## config.mk

```make
export PLATFORM = ihp-sg13g2
export DESIGN_NAME = uart_cmd_decoder
export DESIGN_NICKNAME = d
export VERILOG_FILES = /design/src/rtl/uart_cmd_decoder_pkg.sv /design/src/rtl/uart_cmd_decoder_rx_byte_strobe.sv /design/src/rtl/uart_cmd_decoder.sv
export SDC_FILE = /design/constraint.sdc
export NUM_CORES = 1
export LEC_CHECK = 0
export ABC_AREA = 1
export BUFFER_PORTS_ARGS = -buffer_cell sg13g2_buf_2
export CAP_MARGIN = 10
export CORE_UTILIZATION = 35
export CTS_BUF_LIST = sg13g2_buf_4 sg13g2_buf_8
export DETAILED_ROUTE_END_ITERATION = 8
export SLEW_MARGIN = 25
export SYNTH_ARGS = -nofsm -noshare
export SYNTH_HDL_FRONTEND = slang
export SYNTH_SLANG_ARGS = --single-unit
```

## constraint.sdc

```tcl
create_clock -name CLK -period 3.4 [get_ports CLK]
set_input_delay 0.68 -clock CLK [delete_from_list [all_inputs] [get_ports CLK]]
set_output_delay 0.68 -clock CLK [all_outputs]
set_load 0.01 [all_outputs]
```

## src/rtl/uart_cmd_decoder_pkg.sv

```systemverilog
// Shared types and constants for the UART command decoder.
package uart_cmd_decoder_pkg;

  // Decoder FSM states.
  typedef enum logic [2:0] {
    StIdle  = 3'd0,
    StAddr  = 3'd1,
    StLen   = 3'd2,
    StData  = 3'd3,
    StIssue = 3'd4,
    StNext  = 3'd5
  } state_e;

  // Default command bytes.
  localparam logic [7:0] CmdWriteDef = 8'h57;  // 'W'
  localparam logic [7:0] CmdFillDef  = 8'h46;  // 'F'

  // Index of the final byte of each multi-byte field.
  localparam logic [1:0] AddrLastIdx = 2'd2;
  localparam logic [1:0] LenLastIdx  = 2'd1;
  localparam logic [1:0] DataLastIdx = 2'd1;

  // Shift a received byte into the low end of a 16-bit MSB-first field.
  function automatic logic [15:0] shift_in16(input logic [15:0] cur, input logic [7:0] b);
    return {cur[7:0], b};
  endfunction

endpackage

```

## src/rtl/uart_cmd_decoder_rx_byte_strobe.sv

```systemverilog
// Turns the UART "data available" level into a single-cycle byte strobe plus captured byte.
module uart_cmd_decoder_rx_byte_strobe (
  input  logic       i_clk,
  input  logic       i_rst,
  input  logic       i_valid,
  input  logic [7:0] i_data,
  output logic       o_stb,
  output logic [7:0] o_byte
);

  logic       r_valid;
  logic       r_valid_prev;
  logic       r_stb;
  logic [7:0] r_byte;
  logic       w_rise;

  // One strobe per rising edge, however long the level stays high.
  assign w_rise = r_valid & ~r_valid_prev;

  // Register the level, detect its rise, then capture the byte on the following cycle.
  always_ff @(posedge i_clk) begin
    if (i_rst) begin
      r_valid      <= 1'b0;
      r_valid_prev <= 1'b0;
      r_stb        <= 1'b0;
      r_byte       <= 8'h00;
    end else begin
      r_valid      <= i_valid;
      r_valid_prev <= r_valid;
      r_stb        <= w_rise;
      if (w_rise) begin
        r_byte <= i_data;
      end
    end
  end

  assign o_stb  = r_stb;
  assign o_byte = r_byte;

endmodule

```

## src/rtl/uart_cmd_decoder.sv

```systemverilog
// Decodes 'W' (single write) and 'F' (block fill) host packets into 16-bit memory word writes.
module uart_cmd_decoder
  import uart_cmd_decoder_pkg::*;
#(
  parameter int unsigned ADDR_W         = 23,
  parameter int unsigned TIMEOUT_CYCLES = 50_000_000,
  parameter logic [7:0]  CMD_WRITE      = CmdWriteDef,
  parameter logic [7:0]  CMD_FILL       = CmdFillDef
) (
  input  logic              CLK,
  input  logic              RST,
  input  logic              ValidData,
  input  logic [7:0]        ReceivedData,
  output logic              MemReq,
  output logic [ADDR_W-1:0] MemAddr,
  output logic [15:0]       MemData,
  input  logic              MemAck,
  output logic              Busy,
  output logic              CmdDone,
  output logic              ErrUnknown,
  output logic              ErrTimeout,
  output logic              ErrOverrun
);

  localparam int unsigned TmoW = $clog2(TIMEOUT_CYCLES + 1);
  localparam logic [TmoW-1:0] TmoLast = TmoW'(TIMEOUT_CYCLES - 1);

  logic              w_byte_stb;
  logic [7:0]        w_byte;

  state_e            r_state,   w_state_nxt;
  logic              r_fill,    w_fill_nxt;
  logic [1:0]        r_idx,     w_idx_nxt;
  logic [ADDR_W-1:0] r_addr,    w_addr_nxt;
  logic [15:0]       r_len,     w_len_nxt;
  logic [15:0]       r_data,    w_data_nxt;
  logic [15:0]       r_rem,     w_rem_nxt;
  logic [TmoW-1:0]   r_tmo,     w_tmo_nxt;
  logic              r_done,    w_done_nxt;
  logic              r_err_unk, w_err_unk_nxt;
  logic              r_err_tmo, w_err_tmo_nxt;
  logic              r_err_ovr, w_err_ovr_nxt;
  logic              w_collect;
  logic              w_tmo_hit;

  uart_cmd_decoder_rx_byte_strobe u_rx_byte_strobe (
    .i_clk  (CLK),
    .i_rst  (RST),
    .i_valid(ValidData),
    .i_data (ReceivedData),
    .o_stb  (w_byte_stb),
    .o_byte (w_byte)
  );

  // Only the packet-collecting states run the inter-byte timer.
  assign w_collect = (r_state == StAddr) || (r_state == StLen) || (r_state == StData);
  assign w_tmo_hit = (r_tmo == TmoLast);

  // Next-state, field shifters, write sequencing and pulse generation.
  always_comb begin
    w_state_nxt   = r_state;
    w_fill_nxt    = r_fill;
    w_idx_nxt     = r_idx;
    w_addr_nxt    = r_addr;
    w_len_nxt     = r_len;
    w_data_nxt    = r_data;
    w_rem_nxt     = r_rem;
    w_done_nxt    = 1'b0;
    w_err_unk_nxt = 1'b0;
    w_err_tmo_nxt = 1'b0;
    w_err_ovr_nxt = 1'b0;
    // A byte strobe always clears the timer, even when it coincides with expiry.
    w_tmo_nxt     = '0;
    if (w_collect && !w_byte_stb) begin
      w_tmo_nxt = r_tmo + TmoW'(1);
    end

    case (r_state)
      StIdle: begin
        if (w_byte_stb) begin
          if ((w_byte == CMD_WRITE) || (w_byte == CMD_FILL)) begin
            w_fill_nxt  = (w_byte == CMD_FILL);
            w_idx_nxt   = '0;
            w_state_nxt = StAddr;
          end else begin
            w_err_unk_nxt = 1'b1;
          end
        end
      end
      StAddr: begin
        if (w_byte_stb) begin
          // Bits above ADDR_W fall off the top of the shifter.
          w_addr_nxt = ADDR_W'({r_addr, w_byte});
          w_idx_nxt  = r_idx + 2'd1;
          if (r_idx == AddrLastIdx) begin
            w_idx_nxt   = '0;
            w_state_nxt = r_fill ? StLen : StData;
          end
        end else if (w_tmo_hit) begin
          w_err_tmo_nxt = 1'b1;
          w_state_nxt   = StIdle;
        end
      end
      StLen: begin
        if (w_byte_stb) begin
          w_len_nxt = shift_in16(r_len, w_byte);
          w_idx_nxt = r_idx + 2'd1;
          if (r_idx == LenLastIdx) begin
            w_idx_nxt   = '0;
            w_state_nxt = StData;
          end
        end else if (w_tmo_hit) begin
          w_err_tmo_nxt = 1'b1;
          w_state_nxt   = StIdle;
        end
      end
      StData: begin
        if (w_byte_stb) begin
          w_data_nxt = shift_in16(r_data, w_byte);
          w_idx_nxt  = r_idx + 2'd1;
          if (r_idx == DataLastIdx) begin
            w_idx_nxt = '0;
            if (r_fill && (r_len == 16'd0)) begin
              w_done_nxt  = 1'b1;
              w_state_nxt = StIdle;
            end else begin
              w_rem_nxt   = r_len;
              w_state_nxt = StIssue;
            end
          end
        end else if (w_tmo_hit) begin
          w_err_tmo_nxt = 1'b1;
          w_state_nxt   = StIdle;
        end
      end
      StIssue: begin
        w_err_ovr_nxt = w_byte_stb;
        if (MemAck) begin
          if (r_fill) begin
            w_state_nxt = StNext;
          end else begin
            w_done_nxt  = 1'b1;
            w_state_nxt = StIdle;
          end
        end
      end
      StNext: begin
        w_err_ovr_nxt = w_byte_stb;
        w_addr_nxt    = r_addr + ADDR_W'(1);
        w_rem_nxt     = r_rem - 16'd1;
        if (r_rem == 16'd1) begin
          w_done_nxt  = 1'b1;
          w_state_nxt = StIdle;
        end else begin
          w_state_nxt = StIssue;
        end
      end
      default: begin
        w_state_nxt = StIdle;
      end
    endcase
  end

  // State and datapath registers; reset abandons any packet without pulses.
  always_ff @(posedge CLK) begin
    if (RST) begin
      r_state   <= StIdle;
      r_fill    <= 1'b0;
      r_idx     <= '0;
      r_addr    <= '0;
      r_len     <= '0;
      r_data    <= '0;
      r_rem     <= '0;
      r_tmo     <= '0;
      r_done    <= 1'b0;
      r_err_unk <= 1'b0;
      r_err_tmo <= 1'b0;
      r_err_ovr <= 1'b0;
    end else begin
      r_state   <= w_state_nxt;
      r_fill    <= w_fill_nxt;
      r_idx     <= w_idx_nxt;
      r_addr    <= w_addr_nxt;
      r_len     <= w_len_nxt;
      r_data    <= w_data_nxt;
      r_rem     <= w_rem_nxt;
      r_tmo     <= w_tmo_nxt;
      r_done    <= w_done_nxt;
      r_err_unk <= w_err_unk_nxt;
      r_err_tmo <= w_err_tmo_nxt;
      r_err_ovr <= w_err_ovr_nxt;
    end
  end

  assign MemReq     = (r_state == StIssue);
  assign MemAddr    = r_addr;
  assign MemData    = r_data;
  assign Busy       = (r_state != StIdle);
  assign CmdDone    = r_done;
  assign ErrUnknown = r_err_unk;
  assign ErrTimeout = r_err_tmo;
  assign ErrOverrun = r_err_ovr;

endmodule
```

==> results.cfg <==
[run_status]
status = finished with violations
failed_checks = max-fanout violations

[routing]
drt_pass1_iterations = 4
wl_metal3_mm = 9.251
postRouteAntennaNets = 0
metal2_length_mm = 10.98
avgViaCountPerCell = 5.512
drt_iter0_drc = 284
vias = 5363
drc_errors = 0
routedWlPerCell_microns = 21.36
top_layer = Metal5
wl_metal4_microns = 523
routed_wl_mm = 20.79

[power_and_ir_drop]
ir_worst_vdd_mv = 7.411
total_leakage_power_nw = 1117
p_total_mw = 3.491
power.density_mw_per_mm2 = 257.5

[sta]
fmax_mhz = 453.6
hold_violations = 0
finalCritPeriodShare_pct = 64.84
min_period_ps = 2205
setup_tns_ps = 0
finalSetupViolCount = 0
skew_ps = 8.005
worst_pin_slew_ps = 406.6
report.final.slew_viol_count = 0
rsz0062_at_grt = no
drv_fanout = 1
relSlewSlack_pct = 83.78

[setup_path]
cpMaxStageDelayCell = nand4_1
r2r_cells = 13
critPathArrivalTime_ps = 2380
crit_top_cell = nor3_2
crit_type = reg2reg
endpoint_kind = flop
worstPathMaxFanout = 6
cp_data_required_time_ps = 3580
path_cells = nand2_2 > nor3_2 > nand4_1 > nor3_2 > nand4_1 > nor3_2 > nand4_1 > nor3_2 > nand2_1 > nand2_1 > nand3_1 > nand2_1 > a21oi_2
cpPeakStageDelay_ps = 290
startpoint_type = flop

[flow_run]
drv_cap = 0

[cts]
postCtsSetupRepairBufs = 0
clockBufferDepth = 3
cts_sinks = 118
clk_pin_slew_ps = 20
cts_root_buf = buf_8
cts_resized = 0
postCtsHoldBufs = 0
clk_latency_ps = 300
cts.htree.levels = 5
cts_tree = built
numCtsBuffers = 49

[global_route]
grt-ovfl-total = 0
antenna_found_initial = 0
grt_max_degree = 17
grt_use_total_pct = 6.415
grt_pass1_vias = 5492
grt_pass1_wl_mm = 33.69

[floorplanning]
fp-row-count = 46
io_pins = 57
tap_cells = 0
core_sq_mm = 0.03063
die_h_microns = 211.7
die_w_microns = 211.7
initial_utilization_pct = 35.68
die_area_sq_mm = 0.04482

[logic_synthesis]
ys_ff_latch = 118
synthDistinctLibCells = 31
syn_avg_cell_area_sq_um = 14.99
ys.warnings.count = 1
synth-seq-area-share_pct = 52.89
postSynthCellCount = 729
synth_area_sq_mm = 0.01093

[place]
detailed_place_hpwl_mm = 15.96
numPortBuffers = 56
gp_congestion = 0.4803

[final_layout]
final_cell_mix = 121 x inv_1, 118 x dfrbpq_1, 118 x tiehi
fin_util_pct = 44.25
fillers = 1923
final_common_cell = inv_1
layout.nets = 977
n_antenna_cell = 0
areaGrowthSynthToFinish_pct = 24.02
drive_gt1_share_pct = 12.23

[min_path]
hold_class = reg2reg
holdPathStages = 2
==> synth_stat cells <==
cell	instances	area (sq um)
dfrbpq_1	118	5781
inv_1	111	604.2
a21oi_1	105	952.6
o21ai_1	90	816.5
nor2_1	63	457.2
nand2_1	62	450.0
nor3_1	40	362.9
buf_1	23	166.9
nand3_1	16	145.2
nand4_1	14	152.4
a221oi_1	11	159.7
nor4_1	10	108.9
and2_1	8	72.58
buf_2	8	72.58
a21o_1	7	88.91
nor2b_1	7	63.50
nand2b_1	5	45.36
nor3_2	5	81.65
xnor2_1	5	72.58
a22oi_1	3	32.55
nand2_2	3	32.66
xor2_1	3	43.55
a21oi_2	2	29.03
buf_4	2	29.03
nor4_2	2	43.55
and3_1	1	12.70
inv_2	1	7.258
nand3b_1	1	12.70
nor2b_2	1	12.70
or3_1	1	12.70
tiehi	1	7.258
==> sequential cells by signal, indices dropped and copies added, names as in the netlist <==
signal                         count
CmdDone                            1
ErrOverrun                         1
ErrTimeout                         1
ErrUnknown                         1
MemAddr                           23
MemData                           16
r_fill                             1
r_idx                              2
r_len                             16
r_rem                             16
r_state                            3
r_tmo                             26
u_rx_byte_strobe.o_byte            8
u_rx_byte_strobe.o_stb             1
u_rx_byte_strobe.r_valid           1
u_rx_byte_strobe.r_valid_prev      1
==> where the power goes <==
part	switching, mW	internal (mW)
clock	0.483	1.06
combinational	0.0381	0.0111
sequential	0.00598	1.89
==> worst max-delay path, delay by kind of cell (launching register included) <==
| kind | cells | cell delay, ps |
|---|---|---|
| and+or+nand+nor | 12 | 1830 |
| DFF | 1 | 210 |
| AOI/OAI and AO/OA | 1 | 50 |
==> final cells by class <==
cell class              count  area [sq um]  area share (%)
inverters                 112         611.5           4.511
flip-flops and latches    118          5781           42.64
multi-input cells         465          4262           31.44
clock inverters            10         54.43          0.4016
repair buffers            101         834.6           6.157
tie cells                 118         856.4           6.318
clock buffers              49          1156           8.526
==> kinds of logic after synthesis <==
family | count (synthesis) | share of synthesized area [%]
AOI/OAI and AO/OA | 218 | 19.02
xor gates and xnor gates | 8 | 1.062
buffers and inverters | 145 | 8.051
DFF | 118 | 52.89
other | 1 | 0.06640
and+or+nand+nor | 239 | 18.91
==> metrics by stage <==
step / std cells / area, sq um / setup WS, ps / hold WS [ps]
after floorplan: 846 / 11780 / 1499 / 245.6
after global placement: 914 / 12350 / 1330 / 257.1
after detailed placement: 914 / 12350 / 1208 / 262.3
after CTS: 973 / 13560 / 1196 / 269.4
after global routing: 973 / 13560 / 948.8 / 287.5
final: 973 / 13560 / 1196 / 269.2
==> worst paths after layout <==
kind	start	endpoint	slack, ps
max	MemAddr[1]	MemAddr[21]	1200
min	u_rx_byte_strobe.r_valid	u_rx_byte_strobe.r_valid_prev	270
max reg2reg	MemAddr[1]	MemAddr[21]	1200
min reg2reg	u_rx_byte_strobe.r_valid	u_rx_byte_strobe.r_valid_prev	270
==> per-layer routing <==
| layer | up-vias | global-route usage (%) |
|---|---|---|
| Metal5 | - | 0 |
| Metal4 | 5 | 0 |
| Metal2 | 2339 | 15.73 |
| Metal3 | 94 | 10.47 |
| Metal1 | 2925 | - |
(Power assumes the default switching activity.)
